`src/rtl/prog_seq_if.sv`:
```
// Handshake bundle between the test harness / decoder and the program sequencer.
interface prog_seq_if #(
  parameter int unsigned L  = 10,
  parameter int unsigned CW = 16
);
  logic          start;
  logic [1:0]    prog_sel;
  logic          halt;
  logic          pc_init;
  logic [L-1:0]  start_addr;
  logic          pc_en;
  logic          busy;
  logic          done;
  logic          timeout;
  logic [CW-1:0] cycle_cnt;

  // Harness/decoder side: requests launches and flags halt.
  modport master (
    output start, prog_sel, halt,
    input  pc_init, start_addr, pc_en, busy, done, timeout, cycle_cnt
  );

  // Sequencer side.
  modport slave (
    input  start, prog_sel, halt,
    output pc_init, start_addr, pc_en, busy, done, timeout, cycle_cnt
  );
endinterface

```
`src/rtl/prog_seq.sv`:
```
// Program sequencer: loads the PC with the selected program base, enables fetch while the
// program runs, and ends the run on halt or after TIMEOUT run cycles.
module prog_seq #(
  parameter int unsigned L       = 10,
  parameter int unsigned CW      = 16,
  parameter int unsigned BASE0   = 0,
  parameter int unsigned BASE1   = 128,
  parameter int unsigned BASE2   = 256,
  parameter int unsigned TIMEOUT = 4000
) (
  input logic       clk_i,
  input logic       rst_i,
  prog_seq_if.slave bus
);

  typedef enum logic [1:0] {StIdle, StLoad, StRun, StDone} state_e;

  localparam logic [CW-1:0] TimeoutCnt = CW'(TIMEOUT);

  state_e        state_q;
  logic          pc_init_q;
  logic          pc_en_q;
  logic          busy_q;
  logic          done_q;
  logic          timeout_q;
  logic [L-1:0]  start_addr_q;
  logic [CW-1:0] cycle_cnt_q;

  logic [L-1:0]  base_sel;
  logic [CW-1:0] cnt_inc;

  // Base address lookup for the requested program; index 3 is never used (rejected in idle).
  always_comb begin
    base_sel = L'(BASE0);
    case (bus.prog_sel)
      2'd1:    base_sel = L'(BASE1);
      2'd2:    base_sel = L'(BASE2);
      default: base_sel = L'(BASE0);
    endcase
  end

  assign cnt_inc = cycle_cnt_q + CW'(1);

  // Sequencer FSM; the Moore outputs are registered from the next state so they track state_q.
  always_ff @(posedge clk_i or posedge rst_i) begin
    if (rst_i) begin
      state_q      <= StIdle;
      pc_init_q    <= 1'b0;
      pc_en_q      <= 1'b0;
      busy_q       <= 1'b0;
      done_q       <= 1'b0;
      timeout_q    <= 1'b0;
      start_addr_q <= '0;
      cycle_cnt_q  <= '0;
    end else begin
      case (state_q)
        StIdle: begin
          if (bus.start && (bus.prog_sel != 2'd3)) begin
            start_addr_q <= base_sel;
            state_q      <= StLoad;
            pc_init_q    <= 1'b1;
            busy_q       <= 1'b1;
          end
        end
        StLoad: begin
          cycle_cnt_q <= '0;
          timeout_q   <= 1'b0;
          state_q     <= StRun;
          pc_init_q   <= 1'b0;
          pc_en_q     <= 1'b1;
        end
        StRun: begin
          cycle_cnt_q <= cnt_inc;
          if (bus.halt) begin
            state_q <= StDone;
            pc_en_q <= 1'b0;
            done_q  <= 1'b1;
          end else if (cnt_inc == TimeoutCnt) begin
            // Halt takes priority, so timeout is only flagged when halt is absent.
            timeout_q <= 1'b1;
            state_q   <= StDone;
            pc_en_q   <= 1'b0;
            done_q    <= 1'b1;
          end
        end
        StDone: begin
          state_q <= StIdle;
          done_q  <= 1'b0;
          busy_q  <= 1'b0;
        end
        default: begin
          state_q   <= StIdle;
          pc_init_q <= 1'b0;
          pc_en_q   <= 1'b0;
          busy_q    <= 1'b0;
          done_q    <= 1'b0;
        end
      endcase
    end
  end

  assign bus.pc_init    = pc_init_q;
  assign bus.start_addr = start_addr_q;
  assign bus.pc_en      = pc_en_q;
  assign bus.busy       = busy_q;
  assign bus.done       = done_q;
  assign bus.timeout    = timeout_q;
  assign bus.cycle_cnt  = cycle_cnt_q;

endmodule

```
`src/flat_wrapper.sv`:
```
// flat-port wrapper written by rule: the top's interface ports become plain ports
module prog_seq_flat 
#(
  parameter int unsigned L       = 10,
  parameter int unsigned CW      = 16,
  parameter int unsigned BASE0   = 0,
  parameter int unsigned BASE1   = 128,
  parameter int unsigned BASE2   = 256,
  parameter int unsigned TIMEOUT = 4000
)
  (clk_i, rst_i, bus_start, bus_prog_sel, bus_halt, bus_pc_init, bus_start_addr, bus_pc_en, bus_busy, bus_done, bus_timeout, bus_cycle_cnt);
  prog_seq_if #(.L(L), .CW(CW)) bus_i ();
  input logic clk_i;
  input logic rst_i;
  input wire logic [$bits(bus_i.start)-1:0] bus_start;
  input wire logic [$bits(bus_i.prog_sel)-1:0] bus_prog_sel;
  input wire logic [$bits(bus_i.halt)-1:0] bus_halt;
  output wire logic [$bits(bus_i.pc_init)-1:0] bus_pc_init;
  output wire logic [$bits(bus_i.start_addr)-1:0] bus_start_addr;
  output wire logic [$bits(bus_i.pc_en)-1:0] bus_pc_en;
  output wire logic [$bits(bus_i.busy)-1:0] bus_busy;
  output wire logic [$bits(bus_i.done)-1:0] bus_done;
  output wire logic [$bits(bus_i.timeout)-1:0] bus_timeout;
  output wire logic [$bits(bus_i.cycle_cnt)-1:0] bus_cycle_cnt;
  assign bus_i.start = bus_start;
  assign bus_i.prog_sel = bus_prog_sel;
  assign bus_i.halt = bus_halt;
  assign bus_pc_init = bus_i.pc_init;
  assign bus_start_addr = bus_i.start_addr;
  assign bus_pc_en = bus_i.pc_en;
  assign bus_busy = bus_i.busy;
  assign bus_done = bus_i.done;
  assign bus_timeout = bus_i.timeout;
  assign bus_cycle_cnt = bus_i.cycle_cnt;
  prog_seq #(.L(L), .CW(CW), .BASE0(BASE0), .BASE1(BASE1), .BASE2(BASE2), .TIMEOUT(TIMEOUT)) u_core (.clk_i(clk_i), .rst_i(rst_i), .bus(bus_i));
endmodule
```
`config.mk`:
```
export PLATFORM = asap7
export DESIGN_NAME = prog_seq_flat
export DESIGN_NICKNAME = d
export VERILOG_FILES = /design/src/rtl/prog_seq_if.sv /design/src/rtl/prog_seq.sv /design/src/flat_wrapper.sv
export SDC_FILE = /design/constraint.sdc
export NUM_CORES = 1
export LEC_CHECK = 0
export ABC_AREA = 1
export ABC_CLOCK_PERIOD_IN_PS = 255
export BUFFER_PORTS_ARGS = -buffer_cell BUFx2_ASAP7_75t_R
export CAP_MARGIN = 5
export CORE_MARGIN = 1
export CORE_UTILIZATION = 37
export CORNER = BC
export CTS_CLUSTER_DIAMETER = 25
export CTS_CLUSTER_SIZE = 25
export DETAILED_ROUTE_END_ITERATION = 10
export PLACE_DENSITY_LB_ADDON = 0.2
export SETUP_SLACK_MARGIN = 50.0
export SYNTH_ARGS = -nofsm -noshare
export SYNTH_HDL_FRONTEND = slang
export SYNTH_SLANG_ARGS = --single-unit
```
`constraint.sdc`:
```
# times in ps, capacitances in fF
create_clock -name clk_i -period 255 [get_ports clk_i]
set_input_delay 38.25 -clock clk_i [delete_from_list [all_inputs] [get_ports clk_i]]
set_output_delay 38.25 -clock clk_i [all_outputs]
set_load 2 [all_outputs]
```
==> impl_metrics.toml, run 1 <==
[synthesis]
synth-seq-area-share_pct = 40.4
synth_area_leader_cell = "DFFASRHQNx1"
synthTopCellsByArea = "DFFASRHQNx1, NOR2x1, INVx1"
synthCells = 182
synth.yosys.warnings = 1
average_cell_area_after_synthesis_um2 = 0.129
most_instantiated_library_cell_after_synthesis = "INVx1"
post_synth_num_cell_types = 27
post-synth-top-area-fraction_pct = 40.4
postSynth.topFlopCell = "DFFASRHQNx1"
synth.top_cells.by_count = "INVx1, DFFASRHQNx1, NOR2x1"
synth_seq_cells = 25
synthesis.area_um2 = 23.5
synthArstFlopShare_pct = 100

[setup_path]
reg2reg_to = "u_core.bus.done"
r2r_setup_slack_ps = 33
worstPathRequired_ps = 283
crit_path_start_kind = "register"
worstPathArrival_ps = 250
critPathMaxFanout = 7
critPathCaptureType = "register"
rr_startpoint = "u_core.bus.cycle_cnt[3]"
cp-startpoint = "u_core.bus.cycle_cnt[3]"
depth_of_the_most_critical_reg_to_reg_path = 12
worst-setup-path-type = "reg -> reg"

[worst_hold_path]
worstHoldStart = "bus_prog_sel[1]"
min_path_type = "in -> reg"
hold-path-endpoint = "u_core.bus.start_addr[8]"
min_path_cells = 3

[power_and_ir_drop]
share_comb_of_total_power_pct = 48.6
power_leakage_nw = 14.6
net-switching-power_mw = 0.228
swShare_pct = 45.1
pwr_density_cell_nw_per_um2 = 17100
power.internal_mw = 0.279
clockPowerShare_pct = 13.6
design_power_total_mw = 0.507
power.share.sequential_pct = 37.9
irDropWorstVdd_v = 0.00368

[layout]
growth_of_design_area_from_synthesis_to_finish_pct = 26.1
antennaDiodeCount = 0
post_route_core_utilization_pct = 47.9
net_count_final = 257
post-route-cell-area_um2 = 29.6
final_layout_size_suffix_gt1_share_pct = 32.0
finalNonFillerCells = 308

[cts]
clockBufferDepth = 2
tritoncts = "built"
clk_sink_count = 25
h-tree-depth = 1
clock_tree.root_cell = "BUFx2"
clkSlewWorstSetupHoldPaths_ps = 33
clk_latency_ps = 39
cts_buffers = 3

[global_route]
grt_max_degree = 26
total_grt_overflow = 0
global_route_wire_length_before_repair_um = 749
grt.total_usage_pct = 5.82
grt_pass1_vias = 1659

[place]
detailedPlacementHpwl_um = 336
numPlacedInstances = 289
placement.cell_area_um2 = 27.8
gpl.final_weighted_congestion = 0.498
port-buffer-count = 28

[drt]
route.layer.m2.wl_um = 172
postRouteAntennaNets = 0
routed_via_density = 5.33
first_drt_pass_iteration_count = 2
detail_route.iter0.violations = 29
detailroute.wirelength.m3_um = 206
vias = 1641
m4WireLength_um = 34
drt-wirelength-per-cell_um = 1.40
drt-total-wl_um = 432
drc = 0

[timing]
final-max-slew-violation-count = 0
worst_clock_skew_ps = 4.48
final.min_clock_period_ps = 222
setup_tns_ps = 0
worst_slew_margin_rel_pct = 51.9
finalHoldViolations = 0
report.final.setup_viol = 0
rsz0062_at_grt = "true"
final_min_period_over_clock_period_pct = 87.3
max_freq_mhz = 4490
max_slew.worst_pin.slew_ps = 154

[die]
initial_core_util_pct = 38.0
placement_rows = 29
core-area_um2 = 61.7
io_pins = 37
floorplan.die.height_um = 9.96
die-area_um2 = 99.2
fp.dieW_um = 9.96

[run]
maxCapViolCount = 0

[status]
status = "finished clean"
[critical path: stages (launching register included)]
cell         delay (ps)
DFFASRHQNx1          53
NOR2x1               16
NAND2x2              16
NOR2x2               21
BUFx3                18
NAND3x1               9
NAND2x1              13
OAI21x1              10
NOR2x1               12
AOI21x1              14
INVx2                11
NAND2x2               8
NAND2x2               9
[power groups by stage]
stage	Clock (mW)	Combinational, mW	Sequential, mW
6_report	0.0688	0.246	0.192
5_1_grt	0.0742	0.263	0.195
4_1_cts	0.0710	0.245	0.193
3_5_place_dp	0	0.232	0.199
3_3_place_gp	0	0.232	0.198
2_1_floorplan	0	0.205	0.183
[registers in the layout (all words and copies together), names as in the netlist]
register,flops
u_core.bus.busy,1
u_core.bus.cycle_cnt,16
u_core.bus.done,1
u_core.bus.pc_en,1
u_core.bus.pc_init,1
u_core.bus.start_addr,2
u_core.bus.timeout,1
u_core.state_q,2
[stage by stage]
step	worst slack, ps	hold WS [ps]
after floorplan	32.4	37.1
after global placement	24.7	38.7
after detailed placement	20.5	38.5
after CTS	28.8	8.25
after global routing	21.0	8.21
final	32.5	9.52
[cells by family after synthesis]
| logic type | count (synthesis) | share of synthesized area (%) |
|---|---|---|
| AO/OA/AOI/OAI | 33 | 16.4 |
| XOR/XNOR | 3 | 2.05 |
| buffers and inverters | 55 | 12.4 |
| flip-flops | 25 | 40.4 |
| other | 2 | 0.373 |
| AND/OR/NAND/NOR | 64 | 28.3 |
[layout by cell type, fill, tap and decap left out, drive strengths merged]
| cell | n |
|---|---|
| BUF | 49 |
| INV | 43 |
| DFFASRHQN | 25 |
| TIEHI | 25 |
| NOR2 | 24 |
| NAND2 | 22 |
| AO32 | 8 |
| TIELO | 8 |
| AND2 | 7 |
| AND3 | 5 |
| AO21 | 5 |
| AO22 | 5 |
| OAI21 | 5 |
| NAND3 | 4 |
| XOR2 | 3 |
| AOI21 | 3 |
| OA21 | 3 |
| OAI22 | 2 |
| AOI22 | 2 |
| NOR3 | 1 |
| AND4 | 1 |
[per-layer routing]
metal  vias to the layer above  part of all wire [%]  track usage [%]
M7                           -                     0                0
M6                           0                     0                0
M5                           0                   4.2             1.89
M4                          23                   7.9             1.93
M3                          70                    48             11.4
M2                         888                    40             13.2
M1                         660                     -                -
[final cells by class]
class,instances,area (µm²)
Inverter,42,1.90
Tap cell,58,1.69
Multi-Input combinational cell,100,11.2
Clock inverter,1,0.0875
Fill cell,367,32.1
Clock buffer,3,0.219
Timing Repair Buffer,46,3.62
Sequential cell,25,9.48
Tie cell,33,1.44
[worst max path at each step]
stage                           end  depth (start not counted)
detailed placement  u_core.bus.done                         12
CTS                 u_core.bus.done                         11
finish              u_core.bus.done                         12
global route        u_core.bus.done                         11
global placement    u_core.bus.done                         12
floorplan           u_core.bus.done                         12
[what timing repair did]
action,4_1_cts,5_1_grt
hold buffers,0,0
setup endpoints to repair,4,4
pin swaps,12,8
setup buffers,14,1
endpoints found under the hold margin,0,0
resized for setup,3,1
Power figures use the tool's default switching activity.
==> run 2: changes to the inputs <==
BUFFER_PORTS_ARGS = not set   (was -buffer_cell BUFx2_ASAP7_75t_R)
DONT_BUFFER_PORTS = 1   (was not set)
==> run 2 against run 1 <==
Compared with the run above: die area is the same; critical path depth fell by 3; maximum frequency grew 1.5%; clock power rose by 31%; combinational power fell by 14%; non-clock buffer count down 25; utilization decreased by 2.6 points; sequential share of layout area rose by 1.8 points; clock skew fell by 0.56 ps; clock-buffer cell count rose by 1; critical path type unchanged.
==> impl_metrics.toml, run 2 (synthesized netlist as in run 1, its figures left out) <==
[status]
status = "finished clean"

[drt]
drc = 0
drt-total-wl_um = 438
drt-wirelength-per-cell_um = 1.55
routed_via_density = 5.56
detail_route.iter0.violations = 33
first_drt_pass_iteration_count = 3
postRouteAntennaNets = 0
vias = 1574

[timing]
fin_ws_ps = 35.8
worst_slew_margin_rel_pct = 49.3
final.min_clock_period_ps = 219
finalHoldViolations = 0
report.final.setup_viol = 0
final-max-slew-violation-count = 0
max_freq_mhz = 4560
rsz0062_at_grt = "true"
max_slew.worst_pin.slew_ps = 162
setup_tns_ps = 0
final_min_period_over_clock_period_pct = 85.9
worst_clock_skew_ps = 3.92

[worst_hold_path]
hold-path-endpoint = "u_core.bus.start_addr[8]"
worstHoldStart = "bus_prog_sel[1]"
min_path_type = "in -> reg"
min_path_cells = 3

[run]
maxCapViolCount = 0

[die]
core-area_um2 = 61.7
die-area_um2 = 99.2
floorplan.die.height_um = 9.96
placement_rows = 29
fp.dieW_um = 9.96
initial_core_util_pct = 38.0
io_pins = 37

[layout]
largest_register_ff_count = 16
most-common-layout-cells = "INVx1, DFFASRHQNx1, TIEHIx1"
mostFrequentLayoutCell = "INVx1"
antennaDiodeCount = 0
net_count_final = 232
post_route_core_utilization_pct = 45.3
finalNonFillerCells = 283
final_layout_size_suffix_gt1_share_pct = 24.0
growth_of_design_area_from_synthesis_to_finish_pct = 19.3

[setup_path]
critPathMostFrequentCell = "NAND2x2"
worst-path-buf-inv = 0
timing.critical_path.slowest_cell_delay_ps = 53
worstPathRequired_ps = 283
critical_path.top_delay_family = "simple AND/OR/NAND/NOR gates"
crit_path_cell_trace = "NOR2x2 -> NAND2x2 -> NOR2x2 -> NAND2x2 -> XOR2x2 -> NOR3x2 -> AOI21x1 -> OAI21x1 -> NAND2x2"
reg2reg_to = "u_core.bus.done"
critPathCaptureType = "register"
timing.critical_path.depth = 9
worstPathArrival_ps = 247
worst-setup-path-type = "reg -> reg"
rr_startpoint = "u_core.bus.cycle_cnt[1]"
r2r_setup_slack_ps = 36
depth_of_the_most_critical_reg_to_reg_path = 9
critical-path-slowest-cell = "DFFASRHQNx1"
crit_path_start_kind = "register"
critPathMaxFanout = 7

[place]
detailedPlace.worstSlack_ps = 18.4
numPlacedInstances = 261
detailedPlacementHpwl_um = 326
gpl.final_weighted_congestion = 0.506
port-buffer-count = 0

[global_route]
grt_max_degree = 26
total_grt_overflow = 0
global_route_wire_length_before_repair_um = 713
grt_pass1_vias = 1459
grt.total_usage_pct = 5.66

[cts]
clockBufferDepth = 2
clock_tree.root_cell = "BUFx2"
tritoncts = "built"
clk_sink_count = 25
clkSlewWorstSetupHoldPaths_ps = 34
h-tree-depth = 1
clk_latency_ps = 38
cts_buffers = 3

[power_and_ir_drop]
design_power_total_mw = 0.494
power_leakage_nw = 13.8
irDropWorstVdd_v = 0.00464
pwr_density_cell_nw_per_um2 = 17700
-- run 2: changes by cell type in the layout (fill, tap and decap cells not counted) --
cell / previous run / this run
BUFx2: 31 / 5
INVx4: 1 / 0
BUFx3: 18 / 17
BUFx6f: 0 / 2
NAND2x2: 7 / 6
BUFx12: 0 / 1
NAND2x1: 15 / 16
-- run 2: final cells by class --
| class | instances | area, µm² |
|---|---|---|
| Sequential cell | 25 | 9.48 |
| Inverter | 42 | 1.90 |
| Multi-Input combinational cell | 100 | 11.1 |
| Timing Repair Buffer | 21 | 1.92 |
| Fill cell | 347 | 33.8 |
| Tap cell | 58 | 1.69 |
| Tie cell | 33 | 1.44 |
| Clock buffer | 4 | 0.452 |
-- run 2: what timing repair did --
action                                  4_1_cts  5_1_grt
hold buffers                                  2        0
endpoints found under the setup margin        4        4
hold endpoints to repair                      2        0
setup buffers                                11        5
resized for setup                             2        2
pin swaps                                     4        5
-- run 2: layer usage --
metal	up-vias	wire length, µm	track usage [%]
M1	610	-	-
M3	73	199	10.6
M5	0	21	1.89
M4	24	37	2.42
M7	-	0	0
M6	0	0	0
M2	867	179	12.9
-- run 2: report_power, final --
part	switching, mW	internal [mW]	total [mW]
Combinational	0.135	0.0773	0.212
Clock	0.0474	0.0429	0.0903
Sequential	0.0340	0.158	0.192
Total	0.216	0.278	0.494
-- run 2: tightest hold or removal path: stages --
cell and delay [ps]:
BUFx2 10, INVx1 7, AOI22x1 7
-- run 2: how the worst max path moves through the flow --
stage                            start         endpoint  slack [ps]
6_report       u_core.bus.cycle_cnt[1]  u_core.bus.done          36
2_1_floorplan  u_core.bus.cycle_cnt[4]  u_core.bus.done          32
3_5_place_dp   u_core.bus.cycle_cnt[0]  u_core.bus.done          18
5_1_grt        u_core.bus.cycle_cnt[1]  u_core.bus.done          27
3_3_place_gp   u_core.bus.cycle_cnt[0]  u_core.bus.done          22
4_1_cts        u_core.bus.cycle_cnt[3]  u_core.bus.done          35
-- run 2: per-stage QoR --
stage / hold WS (ps) / area [µm²]
after CTS: 8.65 / 27.4
final: 9.17 / 28.0
after global routing: 8.01 / 28.0
after detailed placement: 38.8 / 25.7
after global placement: 38.5 / 25.7
after floorplan: 37.1 / 24.8
==> run 3: changes to the inputs <==
REMOVE_ABC_BUFFERS = 1   (was not set)
==> run 3 against run 2 <==
Compared with the run above: via count increased by 0.38%; die area stayed put; clock-buffer cell count down 1; critical path type unchanged; clock power fell by 24%; critical path depth rose by 2; cell area shrank 0.63%.
==> impl_metrics.toml, run 3 (synthesized netlist as in run 1, its figures left out) <==
[die]
initial_core_util_pct = 38.0
placement_rows = 29
core-area_um2 = 61.7
floorplan.die.height_um = 9.96
die-area_um2 = 99.2
io_pins = 37
fp.dieW_um = 9.96

[place]
detailedPlacementHpwl_um = 338
port-buffer-count = 0
numPlacedInstances = 262
gpl.final_weighted_congestion = 0.532

[global_route]
grt_pass1_vias = 1502
grt.total_usage_pct = 5.67
total_grt_overflow = 0
grt_max_degree = 26
global_route_wire_length_before_repair_um = 708

[timing]
final-max-slew-violation-count = 0
final.min_clock_period_ps = 221
finalHoldViolations = 0
max_slew.worst_pin.slew_ps = 155
final_min_period_over_clock_period_pct = 86.7
worst_clock_skew_ps = 4.30
worst_slew_margin_rel_pct = 51.4
setup_tns_ps = 0
max_freq_mhz = 4520
rsz0062_at_grt = "true"
report.final.setup_viol = 0

[worst_hold_path]
min_path_type = "in -> reg"

[layout]
largest_register_ff_count = 16
finalNonFillerCells = 284
growth_of_design_area_from_synthesis_to_finish_pct = 18.5
most-common-layout-cells = "INVx1, DFFASRHQNx1, TIEHIx1"
antennaDiodeCount = 0
final_layout_size_suffix_gt1_share_pct = 23.9
fillerInstances = 356
mostFrequentLayoutCell = "INVx1"
net_count_final = 233

[cts]
h-tree-depth = 1
clk_sink_count = 25
cts_buffers = 3
clkSlewWorstSetupHoldPaths_ps = 34
clock_tree.root_cell = "BUFx2"
tritoncts = "built"
clockBufferDepth = 2
clk_latency_ps = 38

[setup_path]
critPathMaxFanout = 7
critical_path.top_delay_family = "simple AND/OR/NAND/NOR gates"
timing.critical_path.slowest_cell_delay_ps = 54
worst-setup-path-type = "reg -> reg"
crit_path_start_kind = "register"
critical-path-slowest-cell = "DFFASRHQNx1"
worstPathRequired_ps = 281
critPathCaptureType = "register"
worst-path-buf-inv = 0
worstPathArrival_ps = 247
crit_path_cell_trace = "NOR2x2 -> NAND2x2 -> NOR2x2 -> AND2x4 -> NOR2x2 -> NOR2x1 -> NAND2x1 -> NOR2x1 -> AOI21x1 -> OAI21x1 -> NAND2x2"
critPathMostFrequentCell = "NOR2x2"

[drt]
detail_route.iter0.violations = 38
drc = 0
drt-wirelength-per-cell_um = 1.54
drt-total-wl_um = 438
routed_via_density = 5.56
postRouteAntennaNets = 0
vias = 1580
first_drt_pass_iteration_count = 2

[power_and_ir_drop]
pwr_density_cell_nw_per_um2 = 17100
power_leakage_nw = 13.5
irDropWorstVdd_v = 0.00373

[run]
maxCapViolCount = 0

[status]
status = "finished clean"
## run 3: worst paths after layout
check	to	cells past startpoint	slack [ps]	start
setup / recovery	u_core.bus.done	11	34	u_core.bus.cycle_cnt[1]
setup reg to reg	u_core.bus.done	11	34	u_core.bus.cycle_cnt[1]
hold reg to reg	u_core.bus.start_addr[7]	1	38	u_core.bus.start_addr[7]
min in group asynchronous	u_core.bus.cycle_cnt[3]	1	23	rst_i
hold / removal	u_core.bus.start_addr[8]	3	9	bus_prog_sel[1]
max in group asynchronous	u_core.bus.cycle_cnt[13]	1	208	rst_i
## run 3: worst min-delay path, delay by kind of cell
kind / cells / cell delay (ps)
AO/OA/AOI/OAI: 1 / 7
buffers and inverters: 2 / 18
## run 3: final cells by class
cell class / count / area, µm² / area share [%]
clock buffers: 3 / 0.219 / 0.787
clock inverters: 1 / 0.0875 / 0.315
inverters: 42 / 1.90 / 6.82
multi-input cells: 100 / 11.0 / 39.7
flip-flops and latches: 25 / 9.48 / 34.1
well taps: 58 / 1.69 / 6.08
tie cells: 33 / 1.44 / 5.19
repair buffers: 22 / 1.95 / 7.03
## run 3: through the flow
stage / setup slack [ps] / power (mW) / area, µm² / hold slack [ps] / util [%]
6_report: 34.0 / 0.476 / 27.8 / 8.64 / 45.0
3_3_place_gp: 24.1 / 0.402 / 25.8 / 38.4 / 41.8
4_1_cts: 31.2 / 0.482 / 27.4 / 7.45 / 44.4
5_1_grt: 25.0 / 0.499 / 27.8 / 5.57 / 45.0
2_1_floorplan: 29.2 / 0.369 / 23.8 / 37.1 / -
3_5_place_dp: 19.0 / 0.403 / 25.8 / 39.0 / 41.8
## run 3: timing repair
action | in CTS | in global routing
cloned | 0 | 0
endpoints found under the hold margin | 2 | 0
setup buffers | 12 | 4
hold buffers | 2 | 0
pin swaps | 7 | 4
gates resized for setup | 1 | 1
setup endpoints to repair | 4 | 4
## run 3: routing by layer
metal  wire length [µm]  global-route usage [%]  vias to the layer above
M6                    0                       0                        0
M4                   36                    1.97                       27
M2                  171                    12.6                      865
M1                    -                       -                      612
M7                    0                       0                        -
M5                   19                    1.67                        0
M3                  210                    11.3                       76
## run 3: where the power goes
part	switching, mW	total, mW	internal [mW]	leakage, nW
logic	0.136	0.216	0.0792	10.7
registers	0.0347	0.192	0.158	2.66
clock network	0.0492	0.0682	0.0190	0.196
